The PDK used here is ASAP7 with modified .lib files: the timing, capacitance and power values were changed, while the .lef, .gds and wire RC files are unchanged. All results below are for the modified .lib, and differ from what the original PDK gives.

$ cat config.mk
export PLATFORM = asap7
export DESIGN_NAME = decoder_4x16_flat
export DESIGN_NICKNAME = d
export VERILOG_FILES = /design/src/rtl/decoder_4x16_if.sv /design/src/rtl/decoder_4x16.sv /design/src/flat_wrapper.sv
export SDC_FILE = /design/constraint.sdc
export NUM_CORES = 1
export LEC_CHECK = 0
export ABC_CLOCK_PERIOD_IN_PS = 260
export BUFFER_PORTS_ARGS = -buffer_cell BUFx2_ASAP7_75t_R
export CORE_MARGIN = 1
export CORE_UTILIZATION = 54
export CORNER = TC
export DETAILED_ROUTE_END_ITERATION = 8
export PLACE_DENSITY = 0.83
export SYNTH_ARGS = -nofsm -noshare
export SYNTH_HDL_FRONTEND = slang
export SYNTH_SLANG_ARGS = --single-unit
export TC_NLDM_LIB_FILES = /design/modified/asap7sc7p5t_AO_RVT_TT_nldm_211120.lib /design/modified/asap7sc7p5t_INVBUF_RVT_TT_nldm_220122.lib /design/modified/asap7sc7p5t_OA_RVT_TT_nldm_211120.lib /design/modified/asap7sc7p5t_SIMPLE_RVT_TT_nldm_211120.lib /design/modified/asap7sc7p5t_SEQ_RVT_TT_nldm_220123.lib
$ cat constraint.sdc
# times in ps, capacitances in fF
create_clock -name clk -period 260 [get_ports clk]
set_input_delay 39 -clock clk [delete_from_list [all_inputs] [get_ports clk]]
set_output_delay 39 -clock clk [all_outputs]
set_load 0.5 [all_outputs]
$ cat src/rtl/decoder_4x16_if.sv
// Select bus between a requester and the 4-to-16 decoder: index and enable in,
// decoded select word and its valid flag out.
interface decoder_4x16_if;
  logic        en;
  logic [3:0]  in;
  logic [15:0] out;
  logic        valid;

  modport master (output en, output in, input out, input valid);
  modport slave  (input en, input in, output out, output valid);
endinterface

$ cat src/rtl/decoder_4x16.sv
// 4-to-16 one-hot (or one-cold) select decoder with optional output register,
// used for register-file write-select and peripheral chip-select.
module decoder_4x16 #(
  parameter bit ACTIVE_HIGH = 1'b1,
  parameter bit REGISTERED  = 1'b1
) (
  input  logic           clk,
  input  logic           rst_n,
  decoder_4x16_if.slave  bus
);

  localparam logic [15:0] INACTIVE = ACTIVE_HIGH ? 16'h0000 : 16'hFFFF;

  // A shift by an X/Z index yields X, so unknown selects propagate to the output.
  function automatic logic [15:0] decode_onehot(input logic [3:0] idx);
    logic [15:0] word;
    word = 16'h0001 << idx;
    return word;
  endfunction

  logic [15:0] dec_s;
  logic        valid_s;

  // Next select word: decoded index when enabled, all-inactive otherwise.
  always_comb begin
    dec_s   = INACTIVE;
    valid_s = 1'b0;
    if (bus.en) begin
      dec_s   = ACTIVE_HIGH ? decode_onehot(bus.in) : ~decode_onehot(bus.in);
      valid_s = 1'b1;
    end else begin
      dec_s   = INACTIVE;
      valid_s = 1'b0;
    end
  end

  generate
    if (REGISTERED) begin : g_reg
      logic [15:0] out_r;
      logic        valid_r;

      // Output register: reset drops the selects at once, without a clock.
      always_ff @(posedge clk or negedge rst_n) begin
        if (!rst_n) begin
          out_r   <= INACTIVE;
          valid_r <= 1'b0;
        end else begin
          out_r   <= dec_s;
          valid_r <= valid_s;
        end
      end

      assign bus.out   = out_r;
      assign bus.valid = valid_r;
    end else begin : g_comb
      logic unused_s;
      assign unused_s  = clk ^ rst_n;
      assign bus.out   = dec_s;
      assign bus.valid = valid_s;
    end
  endgenerate

endmodule

$ cat src/flat_wrapper.sv
// flat-port wrapper written by rule: the top's interface ports become plain ports
module decoder_4x16_flat 
#(
  parameter bit ACTIVE_HIGH = 1'b1,
  parameter bit REGISTERED  = 1'b1
)
  (clk, rst_n, bus_en, bus_in, bus_out, bus_valid);
  decoder_4x16_if bus_i ();
  input  logic clk;
  input  logic rst_n;
  input wire logic [$bits(bus_i.en)-1:0] bus_en;
  input wire logic [$bits(bus_i.in)-1:0] bus_in;
  output wire logic [$bits(bus_i.out)-1:0] bus_out;
  output wire logic [$bits(bus_i.valid)-1:0] bus_valid;
  assign bus_i.en = bus_en;
  assign bus_i.in = bus_in;
  assign bus_out = bus_i.out;
  assign bus_valid = bus_i.valid;
  decoder_4x16 #(.ACTIVE_HIGH(ACTIVE_HIGH), .REGISTERED(REGISTERED)) u_core (.clk(clk), .rst_n(rst_n), .bus(bus_i));
endmodule
$ cat asap7_excerpts/config.mk
# Excerpt of asap7/config.mk
# The design's config.mk overrides what is set with ?=.
export DONT_USE_CELLS          = *x1p*_ASAP7* *xp*_ASAP7*
export DONT_USE_CELLS          += SDF* ICG*
export IO_PLACER_H             ?= M4
export IO_PLACER_V             ?= M5
export PLACE_DENSITY ?= 0.60
export MIN_ROUTING_LAYER       ?= M2
export MIN_CLK_ROUTING_LAYER   ?= M4
export MAX_ROUTING_LAYER       ?= M7
$ cat asap7_excerpts/tech.lef
# Excerpt of asap7/lef/asap7_tech_1x_201209.lef
LAYER M1
  TYPE ROUTING ;
  DIRECTION VERTICAL ;
  PITCH 0.036 ;
  WIDTH 0.018 ;
END M1
LAYER M2
  TYPE ROUTING ;
  DIRECTION HORIZONTAL ;
  WIDTH 0.018 ;
  PITCH 0.045 0.036 ;
END M2
LAYER M3
  TYPE ROUTING ;
  DIRECTION VERTICAL ;
  PITCH 0.036 ;
  WIDTH 0.018 ;
END M3
LAYER M4
  TYPE ROUTING ;
  DIRECTION HORIZONTAL ;
  PITCH 0.048 ;
  WIDTH 0.024 ;
END M4
LAYER M5
  TYPE ROUTING ;
  DIRECTION VERTICAL ;
  PITCH 0.048 ;
  WIDTH 0.024 ;
END M5
LAYER M6
  TYPE ROUTING ;
  DIRECTION HORIZONTAL ;
  PITCH 0.064 ;
  WIDTH 0.032 ;
END M6
LAYER M7
  TYPE ROUTING ;
  DIRECTION VERTICAL ;
  PITCH 0.064 ;
  WIDTH 0.032 ;
  TYPE ROUTING ;
  DIRECTION VERTICAL ;
END M7
# Excerpt of asap7/lef/asap7sc7p5t_28_R_1x_220121a.lef
SITE asap7sc7p5t
  CLASS CORE ;
  SIZE 0.054 BY 0.270 ;
END asap7sc7p5t
$ cat asap7_excerpts/setRC.tcl
# Excerpt of asap7/setRC.tcl
# kohm/um and fF/um, for estimates until the routed wires are extracted.
set_layer_rc -layer M2 -resistance 4.62311E-02 -capacitance 1.84542E-01
set_layer_rc -layer M3 -resistance 3.63251E-02 -capacitance 1.53955E-01
set_layer_rc -layer M4 -resistance 2.03083E-02 -capacitance 1.89434E-01
set_layer_rc -layer M5 -resistance 1.93005E-02 -capacitance 1.71593E-01
set_layer_rc -layer M6 -resistance 1.18619E-02 -capacitance 1.76146E-01
set_layer_rc -layer M7 -resistance 1.25311E-02 -capacitance 1.47030E-01
set_wire_rc -signal -resistance 3.23151E-02 -capacitance 1.73323E-01
set_wire_rc -clock -resistance 5.13971E-02 -capacitance 1.44549E-01
$ cat asap7_excerpts/modified/cells.lib
/* modified .lib: these are not the original PDK's values */
/* An excerpt, not the whole library; the values are the modified ones that the flow read. It holds,
   for a selection of cell families, the type with the most total area after synthesis of the first
   run. Some cells of the worst setup path after synthesis of the first run are included. Delay
   tables are given for some arcs of that path, cut to the rows and columns near its slews and
   loads. The other tables are samples, cut to their first index points. Units and nominal
   conditions, the same in each file, are given once. Other cells, attributes and tables are
   omitted. */
/* /design/modified/asap7sc7p5t_INVBUF_RVT_TT_nldm_220122.lib (modified) */
library (asap7sc7p5t_INVBUF_RVT_TT_nldm_211120) {
  delay_model : table_lookup;
  capacitive_load_unit (1,ff);
  leakage_power_unit : "1pW";
  time_unit : "1ps";
  voltage_unit : "1V";
  input_threshold_pct_fall : 50;
  input_threshold_pct_rise : 50;
  nom_voltage : 0.7;
  output_threshold_pct_fall : 50;
  output_threshold_pct_rise : 50;
  slew_lower_threshold_pct_fall : 10;
  slew_lower_threshold_pct_rise : 10;
  slew_upper_threshold_pct_fall : 90;
  slew_upper_threshold_pct_rise : 90;
  lu_table_template (delay_template_7x7_x1) {
    variable_1 : input_net_transition;
    variable_2 : total_output_net_capacitance;
  }
  power_lut_template (power_template_7x7_x1) {
    variable_1 : input_transition_time;
    variable_2 : total_output_net_capacitance;
  }
  cell (BUFx12f_ASAP7_75t_R) {
    area : 0.26244;
    leakage_power () {
      value : 1489.75;
    }
    pin (Y) {
      direction : output;
      function : "A";
      timing () {
        related_pin : "A";
        timing_sense : positive_unate;
        timing_type : combinational;
        cell_fall (delay_template_7x7_x1) {
          index_1 ("5, 10");
          index_2 ("5.76, 11.52");
          values ( \
            "14.6278, 16.7522", \
            "16.3093, 18.4395" \
          );
        }
      }
    }
    pin (A) {
      direction : input;
      capacitance : 1.73373;
      rise_capacitance : 1.73373;
      fall_capacitance : 1.73264;
    }
  }
  cell (INVx1_ASAP7_75t_R) {
    area : 0.04374;
    leakage_power () {
      value : 138.64;
    }
    pin (Y) {
      direction : output;
      function : "!A";
      timing () {
        related_pin : "A";
        timing_sense : negative_unate;
        timing_type : combinational;
        cell_rise (delay_template_7x7_x1) {
          index_1 ("5, 10, 20");
          index_2 ("0.72, 1.44, 2.88");
          values ( \
            "6.69994, 9.54601, 15.1082", \
            "8.43838, 11.2674, 16.7935", \
            "11.2454, 14.8105, 20.5297" \
          );
        }
      }
      internal_power () {
        related_pin : "A";
        rise_power (power_template_7x7_x1) {
          index_1 ("5, 10");
          index_2 ("0.72, 1.44, 2.88");
          values ( \
            "0.145891, 0.149708, 0.152287", \
            "0.139484, 0.143086, 0.144188" \
          );
        }
      }
    }
    pin (A) {
      direction : input;
      capacitance : 0.619928;
      rise_capacitance : 0.619928;
      fall_capacitance : 0.619647;
    }
  }
}
/* /design/modified/asap7sc7p5t_SIMPLE_RVT_TT_nldm_211120.lib (modified) */
library (asap7sc7p5t_SIMPLE_RVT_TT_nldm_211120) {
  lu_table_template (delay_template_7x7_x1) {
    variable_1 : input_net_transition;
    variable_2 : total_output_net_capacitance;
  }
  power_lut_template (power_template_7x7_x1) {
    variable_1 : input_transition_time;
    variable_2 : total_output_net_capacitance;
  }
  cell (AND4x2_ASAP7_75t_R) {
    area : 0.11664;
    pin (Y) {
      direction : output;
      function : "(A * B * C * D)";
      timing () {
        related_pin : "D";
        timing_sense : positive_unate;
        timing_type : combinational;
        cell_rise (delay_template_7x7_x1) {
          index_1 ("10, 20");
          index_2 ("1.44, 2.88");
          values ( \
            "32.3816, 36.5433", \
            "33.7716, 37.9423" \
          );
        }
      }
    }
    pin (A) {
      direction : input;
      capacitance : 0.611925;
      rise_capacitance : 0.610928;
      fall_capacitance : 0.611925;
    }
    pin (B) {
      direction : input;
      capacitance : 0.56769;
      rise_capacitance : 0.56769;
      fall_capacitance : 0.556429;
    }
    pin (C) {
      direction : input;
      capacitance : 0.565143;
      rise_capacitance : 0.565143;
      fall_capacitance : 0.552527;
    }
    pin (D) {
      direction : input;
      capacitance : 0.58279;
      rise_capacitance : 0.58279;
      fall_capacitance : 0.569722;
    }
  }
  cell (AND5x1_ASAP7_75t_R) {
    area : 0.11664;
    leakage_power () {
      value : 125.856;
    }
    pin (Y) {
      direction : output;
      function : "(A * B * C * D * E)";
      internal_power () {
        related_pin : "E";
        rise_power (power_template_7x7_x1) {
          index_1 ("5, 10, 20");
          index_2 ("5.76, 11.52, 23.04");
          values ( \
            "0.089042, 0.0911919, 0.0923322", \
            "0.0877061, 0.0898713, 0.0911141", \
            "0.0856163, 0.0879009, 0.0892007" \
          );
        }
      }
    }
    pin (A) {
      direction : input;
      capacitance : 0.530918;
      rise_capacitance : 0.528949;
      fall_capacitance : 0.530918;
    }
    pin (B) {
      direction : input;
      capacitance : 0.481692;
      rise_capacitance : 0.481692;
      fall_capacitance : 0.470689;
    }
    pin (C) {
      direction : input;
      capacitance : 0.480736;
      rise_capacitance : 0.480736;
      fall_capacitance : 0.468533;
    }
    pin (D) {
      direction : input;
      capacitance : 0.482218;
      rise_capacitance : 0.482218;
      fall_capacitance : 0.468925;
    }
    pin (E) {
      direction : input;
      capacitance : 0.520175;
      rise_capacitance : 0.520175;
      fall_capacitance : 0.505848;
    }
  }
  cell (NOR2x2_ASAP7_75t_R) {
    area : 0.1458;
    leakage_power () {
      value : 326.611;
    }
    pin (Y) {
      direction : output;
      function : "(!A * !B)";
      timing () {
        related_pin : "A";
        timing_sense : negative_unate;
        timing_type : combinational;
        cell_rise (delay_template_7x7_x1) {
          index_1 ("5, 10");
          index_2 ("1.44, 2.88, 5.76");
          values ( \
            "9.33048, 12.1921, 17.8224", \
            "10.8226, 13.7028, 19.3611" \
          );
        }
      }
    }
    pin (A) {
      direction : input;
      capacitance : 1.60256;
      rise_capacitance : 1.54599;
      fall_capacitance : 1.60256;
    }
    pin (B) {
      direction : input;
      capacitance : 1.70219;
      rise_capacitance : 1.70219;
      fall_capacitance : 1.69612;
    }
  }
  cell (TIEHIx1_ASAP7_75t_R) {
    area : 0.04374;
    leakage_power () {
      value : 1.9378;
    }
    pin (H) {
      direction : output;
      function : "1";
    }
  }
}
/* /design/modified/asap7sc7p5t_SEQ_RVT_TT_nldm_220123.lib (modified) */
library (asap7sc7p5t_SEQ_RVT_TT_nldm_220123) {
  lu_table_template (delay_template_7x7) {
    variable_1 : input_net_transition;
    variable_2 : total_output_net_capacitance;
  }
  power_lut_template (passive_power_template_7x1) {
    variable_1 : input_transition_time;
  }
  cell (DFFASRHQNx1_ASAP7_75t_R) {
    area : 0.37908;
    leakage_power () {
      value : 507.857;
    }
    pin (QN) {
      direction : output;
      function : "IQN";
      timing () {
        related_pin : "CLK";
        timing_sense : non_unate;
        timing_type : rising_edge;
        cell_rise (delay_template_7x7) {
          index_1 ("5, 10, 20");
          index_2 ("0.72, 1.44");
          values ( \
            "42.5674, 46.8723", \
            "43.9989, 48.3023", \
            "46.7839, 51.1017" \
          );
        }
      }
    }
    pin (CLK) {
      direction : input;
      capacitance : 0.421238;
      rise_capacitance : 0.421238;
      fall_capacitance : 0.419597;
      internal_power () {
        when : "(!D * !RESETN * !SETN * !QN)";
        rise_power (passive_power_template_7x1) {
          index_1 ("5, 10, 20");
          values ( \
            "0.18958, 0.187517, 0.184052" \
          );
        }
      }
    }
    pin (D) {
      direction : input;
      capacitance : 0.511128;
      rise_capacitance : 0.511128;
      fall_capacitance : 0.508467;
    }
    pin (RESETN) {
      direction : input;
      capacitance : 0.673209;
      rise_capacitance : 0.673209;
      fall_capacitance : 0.670965;
    }
    pin (SETN) {
      direction : input;
      capacitance : 0.9823;
      rise_capacitance : 0.980288;
      fall_capacitance : 0.9823;
    }
    ff (IQN,IQNN) {
      clear : "!SETN";
      clocked_on : "CLK";
      next_state : "!D";
      preset : "!RESETN";
    }
  }
}
(results with the modified .lib)
==> Use of the excerpt's cells after synthesis of the first run <==
{ "synth_cells_by_type": {"columns": ["lib_cell", "count", "total_area_um2"], "rows": [
  ["DFFASRHQNx1", 17, 6.444],
  ["AND5x1", 9, 1.050],
  ["INVx1", 17, 0.744],
  ["BUFx12f", 2, 0.525],
  ["AND4x2", 3, 0.350],
  ["NOR2x2", 1, 0.146],
  ["TIEHIx1", 1, 0.044],
  ["types not in the excerpt (6)", 10, 0.933],
  ["all cells", 60, 10.235]
]} }

==> Cell delays on the worst setup path before layout of the first run <==
No wires, ideal clock.
{ "synth_launch": {"path_type": "in2reg", "port_arrival_ps": 39.0} }
{ "synth_arcs": {"columns": ["lib_cell", "pins", "edges", "input_transition_ps", "load_fF", "arc_delay_ps"], "rows": [
  ["BUFx12f", "A->Y", "fall->fall", 0.0, 7.77, 13.7],
  ["NOR2x2", "A->Y", "fall->rise", 8.8, 2.29, 12.2],
  ["AND4x2", "D->Y", "rise->rise", 14.8, 0.51, 30.4]
]} }
{ "synth_path_end": {"arrival_time_ps": 95.2, "t_required_ps": 243.4, "path_slack_ps": 148.1} }

(results with the modified .lib)
==> flow_metrics.tcl, run 1 <==
set metrics [dict create \
    maxCapViolCount 0 \
    cp_slowest_stage_delay_ps 49 \
    via_per_inst 5.00 \
    place_ws_ps 118 \
    fin_tns_setup_ps 0 \
    yosys.area.top_type "DFFASRHQNx1" \
    synth_area_leaders "DFFASRHQNx1 (63%), AND5x1 (10%), INVx1 (7.3%), BUFx12f (5.1%), AND3x2 (4.0%)" \
    asyncSetResetFlopFracSynth_pct 100 \
    io_pins 24 \
    rows 15 \
    clk_pin_slew_ps 25 \
    seq_area_frac_synth_pct 63.0 \
    fin_crit_sh_pct 57.8 \
    relSlewSlack_pct 81.6 \
    synthFlopType "DFFASRHQNx1" \
    hold_buffers 0 \
    grt_max_degree 18 \
    die-width_um 6.35 \
    crit_buf_inv 2 \
    cp_cell_sequence "INVx1, BUFx2" \
    cp-end-kind "output pin" \
    cts.repair.resized 0 \
    setup_viol 0 \
    dieHeight_um 6.35 \
    post-cts-setup-buffers 0 \
    startpoint_type "flip-flop" \
    drtAntennaViolNets 0 \
    report.power.total_uw 82.4 \
    fin_crit_ps 150 \
    required_ps 221 \
    ir_worst_vdd_mv 2.73 \
    critPathSlowestCell "DFFASRHQNx1" \
    clockRootBuffer "BUFx2" \
    cpLargestDelayFamily "flip-flops" \
    overflow 0 \
    initial_utilization_pct 58.5 \
    nets 108 \
    synth_top_area_share_pct 63.0 \
    yosys-top-cells-count "DFFASRHQNx1 (17), INVx1 (17), AND5x1 (9)" \
    crit_fanout 1 \
    synthesis.area_um2 10.2 \
    final_hold_viol_count 0 \
    num_antenna_cells 0 \
    dp_hpwl_um 117 \
    dp_cells 126 \
    cts_buffer_depth 2 \
    fin_ws_ps 110 \
    grt_usage_pct 4.81 \
    place_congestion 0.468 \
    wl_per_cell_um 1.13 \
    cts.sinks 17 \
    avgSynthCellArea_um2 0.171 \
    slew_viol_final 0 \
    rsz0062_at_grt "false" \
    min_path_type "in -> async" \
    synthesis.instances 60 \
    first_iter_violations 10 \
    yosys_warnings 1 \
    grt_pass1_wl_um 249 \
    area_growth_pct 27.9 \
    max_freq_mhz 6650 \
    grt_pass1_vias 607 \
    worstPathArrival_ps 111 \
    placed_cell_area_um2 12.8 \
    design_area_um2 13.1 \
    wl_um 147 \
    vias 650 \
    drc 0 \
    synth.distinct_cells 13 \
    drive_gt1_share_pct 40.0 \
    first_pass_iters 2 \
    path_class "reg -> out" \
    cts_inserted_buffers 3 \
    worst_slew_pin_slew_ps 58.8 \
    core_um2 17.5 \
    p_leak_nw 15.0 \
    final_cells 130 \
    cts_tree "done" \
    dieArea_um2 40.4 \
    status "completed" \
    port_buffers 23 \
    cts_max_level 1 \
    p_per_area_nw_per_um2 6290 \
    synth.ff_latch_count 17 \
]
## report_power, final
group | switching, mW | internal [mW] | total [mW]
registers | 0.000376 | 0.0326 | 0.0330
logic | 0.00927 | 0.00432 | 0.0136
clock network | 0.0212 | 0.0145 | 0.0358
## registers in the layout, summed over array words and instances, names as in the netlist
register,cells
u_core.bus.out,16
u_core.bus.valid,1
## worst paths after layout
path	slack (ps)	start	cells after the start	to
worst max-delay path	110	u_core.bus.out[7]$_DFF_PN0_	2	bus_out[7]
worst min-delay path	4	rst_n	1	u_core.bus.out[8]$_DFF_PN0_
max in group asynchronous	238	rst_n	1	u_core.bus.out[5]$_DFF_PN0_
min in group clk	15	bus_en	1	u_core.bus.valid$_DFF_PN0_
## layout by cell type, fill, tap and decap left out, drive strengths merged
master / netlist / layout
AND2: 1 / 1
BUF: 3 / 26
DFFASRHQN: 17 / 17
TIEHI: 1 / 17
AND3: 4 / 4
INV: 21 / 22
AND4: 3 / 3
AND5: 9 / 9
NOR2: 1 / 1
## cell families after synthesis
| group | after synthesis | synth area share, % |
|---|---|---|
| buffers and inverters | 24 | 16.7 |
| DFF | 17 | 63.0 |
| other | 1 | 0.427 |
| and+or+nand+nor | 18 | 19.9 |
## routing by layer
layer / global-route usage, % / up-vias / wire length, um
M4: 1.44 / 12 / 11
M1: - / 254 / -
M5: 2.85 / 0 / 7
M3: 10.2 / 48 / 81
M6: 0 / 0 / 0
M2: 9.00 / 336 / 46
M7: 0 / - / 0
## stage by stage
stage | util [%] | hold WS [ps]
after floorplan | - | 21.4
after global placement | 73.3 | 49.0
after detailed placement | 73.3 | 49.2
after CTS | 74.8 | 5.33
after global routing | 74.8 | 4.05
final | 74.8 | 4.26
## area by class of cell
type                            instances  area, um2
Inverter                               21       1.04
Clock inverter                          1     0.0583
Tap cell                               30      0.875
Tie cell                               17      0.744
Timing Repair Buffer                   23       1.68
Sequential cell                        17       6.44
Multi-Input combinational cell         18       2.04
Fill cell                             101       4.40
Clock buffer                            3      0.219
No activity file was read; power rests on OpenSTA's default activity.
==> run 2, diff against run 1 <==
--- a/config.mk
+++ b/config.mk
@@ -5,13 +5,14 @@
 export SDC_FILE = /design/constraint.sdc
 export NUM_CORES = 1
 export LEC_CHECK = 0
-export ABC_CLOCK_PERIOD_IN_PS = 260
+export ABC_CLOCK_PERIOD_IN_PS = 140
 export BUFFER_PORTS_ARGS = -buffer_cell BUFx2_ASAP7_75t_R
+export CORE_ASPECT_RATIO = 1.2
 export CORE_MARGIN = 1
-export CORE_UTILIZATION = 54
+export CORE_UTILIZATION = 50
 export CORNER = TC
 export DETAILED_ROUTE_END_ITERATION = 8
-export PLACE_DENSITY = 0.83
+export PLACE_DENSITY = 0.78
 export SYNTH_ARGS = -nofsm -noshare
 export SYNTH_HDL_FRONTEND = slang
 export SYNTH_SLANG_ARGS = --single-unit
==> constraint.sdc (replaced) <==
# times in ps, capacitances in fF
create_clock -name clk -period 140 [get_ports clk]
set_input_delay 21 -clock clk [delete_from_list [all_inputs] [get_ports clk]]
set_output_delay 21 -clock clk [all_outputs]
set_load 0.5 [all_outputs]
(results with the modified .lib)
==> run 2 against run 1 <==
Net effect: sequential share of layout area shrank 1.8 points; first-iteration DRC count shrank 100%; power grew 100%; final cell count grew 7.7%; non-clock buffer count grew 4; worst setup slack lost 100 ps; via count grew 5.7%; utilization shrank 6.6 points; worst hold slack lost 0.058 ps; routed wire length grew 2.7%; sequential power grew 86%; final area grew 3.9%; critical endpoint is now bus_out[14].
==> flow_metrics.tcl, run 2 (synthesized netlist as in run 1, its figures left out) <==
set metrics [dict create \
    status "completed" \
    overflow 0 \
    cts_inserted_buffers 3 \
    seqPwrFrac_pct 37.1 \
    p_leak_nw 15.5 \
    final_hold_viol_count 0 \
    setup_viol 0 \
    clk_pin_slew_ps 24 \
    max_freq_mhz 7490 \
    required_ps 119 \
    port_buffers 23 \
    grt_pass1_vias 668 \
    cts_max_level 1 \
    relSlewSlack_pct 83.1 \
    first_iter_violations 0 \
    clockRootBuffer "BUFx2" \
    via_per_inst 4.91 \
    p_int_uw 109 \
    pwr-share-clk_pct 46.5 \
    dp_hpwl_um 122 \
    crit_fanout 1 \
    maxCapViolCount 0 \
    drive_gt1_share_pct 42.3 \
    drc 0 \
    cts_tree "done" \
    wl_per_cell_um 1.08 \
    nets 112 \
    dieArea_um2 42.6 \
    cts.repair.resized 0 \
    rows 18 \
    largest_reg_flops 16 \
    fin_crit_sh_pct 95.4 \
    cp-end-kind "output pin" \
    final_cells 140 \
    area_growth_pct 32.9 \
    worst_slew_pin_slew_ps 54.0 \
    multi_input_area_um2 2.04 \
    hold_buffers 4 \
    register_area_um2 6.44 \
    drtAntennaViolNets 0 \
    p_comb_share_pct 16.3 \
    hold_slack_ps 4.20 \
    layout_common_cells "BUFx2 (30), INVx1 (17), DFFASRHQNx1 (17), TIEHIx1 (17), AND5x1 (9)" \
    placed_cell_area_um2 13.0 \
    post-cts-setup-buffers 0 \
    dp_cells 132 \
    io_pins 24 \
    slew_viol_final 0 \
    die-width_um 6.13 \
    report.power.total_uw 165 \
    place_congestion 0.471 \
    fin_crit_ps 134 \
    first_pass_iters 1 \
    num_antenna_cells 0 \
    cts.sinks 17 \
    worstPathArrival_ps 113 \
    path_class "reg -> out" \
    design_area_um2 13.6 \
    ir_worst_vdd_mv 4.13 \
    grt_pass1_wl_um 275 \
    vias 687 \
    startpoint_type "flip-flop" \
    min_path_type "in -> reg" \
    p_per_area_nw_per_um2 12100 \
    rsz0062_at_grt "false" \
    p_switching_uw 56.1 \
    layout_commonest_cell "BUFx2" \
    fin_tns_setup_ps 0 \
    core_um2 19.9 \
    power_switching_share_pct 34.0 \
    dieHeight_um 6.96 \
    grt_usage_pct 5.16 \
    grt_max_degree 17 \
    initial_utilization_pct 51.3 \
    cts_buffer_depth 2 \
    final.fill_count 108 \
    wl_um 151 \
]
-- run 2: cell types whose count changed in the layout (fill, tap and decap cells not counted), sizes merged --
cell | previous run | this run
BUF | 26 | 31
INV | 22 | 21
-- run 2: path summary, 6_finish.rpt --
| path | from | end | slack (ps) | cells past startpoint |
|---|---|---|---|---|
| worst max-delay path | u_core.bus.out[14]$_DFF_PN0_ | bus_out[14] | 6 | 2 |
| worst min-delay path | bus_in[2] | u_core.bus.out[4]$_DFF_PN0_ | 4 | 2 |
| max in group asynchronous | rst_n | u_core.bus.out[4]$_DFF_PN0_ | 82 | 4 |
| min in group asynchronous | rst_n | u_core.bus.out[11]$_DFF_PN0_ | 12 | 3 |
-- run 2: layer usage --
metal	track usage [%]	up-vias	wire, um
M3	10.5	37	80
M6	0	0	0
M5	3.97	0	11
M1	-	262	-
M4	1.98	19	14
M7	0	-	0
M2	8.98	369	46
-- run 2: power groups by stage --
stage / logic, mW / clock network (mW) / registers (mW)
5_1_grt: 0.0287 / 0.0811 / 0.0615
2_1_floorplan: 0.0192 / 0 / 0.0632
4_1_cts: 0.0266 / 0.0768 / 0.0614
6_report: 0.0270 / 0.0768 / 0.0614
3_3_place_gp: 0.0243 / 0 / 0.0632
3_5_place_dp: 0.0247 / 0 / 0.0633
-- run 2: cell type report --
class / instances / area share [%]
inverter: 21 / 7.61
clock buffer: 4 / 2.36
tie: 17 / 5.47
tap: 36 / 7.72
sequential: 17 / 47.4
multi-input combinational: 18 / 15.0
timing repair buffer: 27 / 14.5
-- run 2: worst max-delay path, stage by stage (launching register included) --
cell and delay (ps):
DFFASRHQNx1 49, INVx1 10, BUFx2 15
-- run 2: stage by stage --
stage          util, %  worst slack (ps)
4_1_cts           68.2              5.68
2_1_floorplan        -              46.1
5_1_grt           68.2              1.78
3_3_place_gp      65.1              19.1
3_5_place_dp      65.1              16.7
6_report          68.2              6.50
==> run 3, diff against run 2 <==
--- a/config.mk
+++ b/config.mk
@@ -8,11 +8,9 @@
 export ABC_CLOCK_PERIOD_IN_PS = 140
 export BUFFER_PORTS_ARGS = -buffer_cell BUFx2_ASAP7_75t_R
 export CORE_ASPECT_RATIO = 1.2
-export CORE_MARGIN = 1
-export CORE_UTILIZATION = 50
+export CORE_UTILIZATION = 35
 export CORNER = TC
 export DETAILED_ROUTE_END_ITERATION = 8
-export PLACE_DENSITY = 0.78
 export SYNTH_ARGS = -nofsm -noshare
 export SYNTH_HDL_FRONTEND = slang
 export SYNTH_SLANG_ARGS = --single-unit
(results with the modified .lib)
==> run 3 against run 2 <==
Net effect: utilization is 18 points lower; global-route usage is 1.3 points lower; clock power is 1% lower; sequential power hardly changed; non-clock buffer count is 1 lower; worst hold slack better by 0.89 ps; maximum frequency is 1.8% higher; critical path type unchanged; largest cell class unchanged.
==> flow_metrics.tcl, run 3 (synthesized netlist as in run 1, its figures left out) <==
set metrics [dict create \
    largest_reg_flops 16 \
    rsz0062_at_grt "false" \
    design_area_um2 13.7 \
    report.power.total_uw 164 \
    cts_buffer_depth 2 \
    worstPathArrival_ps 110 \
    drtAntennaViolNets 0 \
    slew_viol_final 0 \
    via_per_inst 4.39 \
    dieHeight_um 7.92 \
    final_hold_viol_count 0 \
    drive_gt1_share_pct 41.7 \
    num_antenna_cells 0 \
    port_buffers 23 \
    grt_pass1_wl_um 260 \
    overflow 0 \
    maxCapViolCount 0 \
    final.fill_count 166 \
    grt_pass1_vias 608 \
    grt_usage_pct 3.82 \
    place_ws_ps 19.6 \
    crit_fanout 1 \
    setup_viol 0 \
    wl_um 151 \
    clockRootBuffer "BUFx2" \
    cts_inserted_buffers 3 \
    utilization_pct 49.8 \
    rows 21 \
    drc 0 \
    cts.sinks 17 \
    max_freq_mhz 7620 \
    fin_crit_sh_pct 93.7 \
    cp-end-kind "output pin" \
    path_class "reg -> out" \
    vias 637 \
    dieArea_um2 55.0 \
    ir_worst_vdd_mv 5.21 \
    first_pass_iters 3 \
    min_delay_path_depth 2 \
    nets 111 \
    hold_slack_ps 5.09 \
    fin_tns_setup_ps 0 \
    dp_cells 139 \
    status "completed" \
    cts_tree "done" \
    p_leak_nw 15.5 \
    fin_ws_ps 8.83 \
    worst_slew_pin_slew_ps 58.0 \
    initial_utilization_pct 37.1 \
    final_cells 145 \
    place_congestion 0.463 \
    startpoint_type "flip-flop" \
    required_ps 119 \
    cp-startpoint "u_core.bus.out[12]$_DFF_PN0_" \
    layout_commonest_cell "BUFx2" \
    clk_pin_slew_ps 24 \
    placed_cell_area_um2 13.3 \
    first_iter_violations 11 \
    dp_hpwl_um 125 \
    core_um2 27.6 \
    io_pins 24 \
    grt_max_degree 18 \
    cts_max_level 1 \
    min-delay-start "bus_in[2]" \
    layout_common_cells "BUFx2 (28), INVx1 (17), DFFASRHQNx1 (17), TIEHIx1 (17), AND5x1 (9)" \
    relSlewSlack_pct 81.9 \
    die-width_um 6.94 \
    wl_per_cell_um 1.04 \
    fin_crit_ps 131 \
    min_path_type "in -> reg" \
    min_to "u_core.bus.out[4]$_DFF_PN0_" \
    p_per_area_nw_per_um2 11900 \
    area_growth_pct 34.0 \
]
[run 3: changes by cell type in the layout (fill, tap and decap cells not counted), sizes merged]
| cell | previous run | this run |
|---|---|---|
| BUF | 31 | 30 |
[run 3: layout make-up]
type / instances / area, um2 / share of cell area (%)
inverters: 21 / 1.04 / 7.55
tie cells: 17 / 0.744 / 5.42
clock buffers: 4 / 0.321 / 2.34
repair buffers: 26 / 1.91 / 13.9
multi-input cells: 18 / 2.04 / 14.9
well taps: 42 / 1.22 / 8.93
flip-flops and latches: 17 / 6.44 / 47.0
[run 3: repair_timing]
item | in CTS | in global routing
hold buffers | 1 | 1
setup buffers | 0 | 0
hold endpoints to repair | 17 | 1
resized for setup | 0 | 0
[run 3: power breakdown]
group	internal (mW)	switching [mW]	total, mW
Combinational	0.00941	0.0172	0.0266
Sequential	0.0606	0.000698	0.0613
Clock	0.0388	0.0370	0.0758
Total	0.109	0.0548	0.164
[run 3: worst max path at each step]
stage / endpoint / slack [ps] / cells past startpoint
6_report: bus_out[12] / 9 / 2
2_1_floorplan: u_core.bus.out[0]$_DFF_PN0_ / 46 / 3
5_1_grt: bus_out[12] / 2 / 2
3_5_place_dp: u_core.bus.out[2]$_DFF_PN0_ / 20 / 3
3_3_place_gp: u_core.bus.out[6]$_DFF_PN0_ / 22 / 3
4_1_cts: bus_out[12] / 7 / 2
[run 3: worst max-delay path: stages (launching register included)]
cell and delay (ps):
DFFASRHQNx1 48, INVx1 9, BUFx2 15
[run 3: metal layers]
| metal | wire (um) | vias to the layer above | global-route usage, % | share of wire [%] |
|---|---|---|---|---|
| M6 | 0 | 0 | 0 | 0 |
| M5 | 17 | 0 | 3.75 | 11 |
| M4 | 7 | 14 | 1.04 | 4.6 |
| M2 | 53 | 333 | 7.06 | 35 |
| M7 | 0 | - | 0 | 0 |
| M1 | - | 260 | - | - |
| M3 | 72 | 30 | 7.24 | 48 |
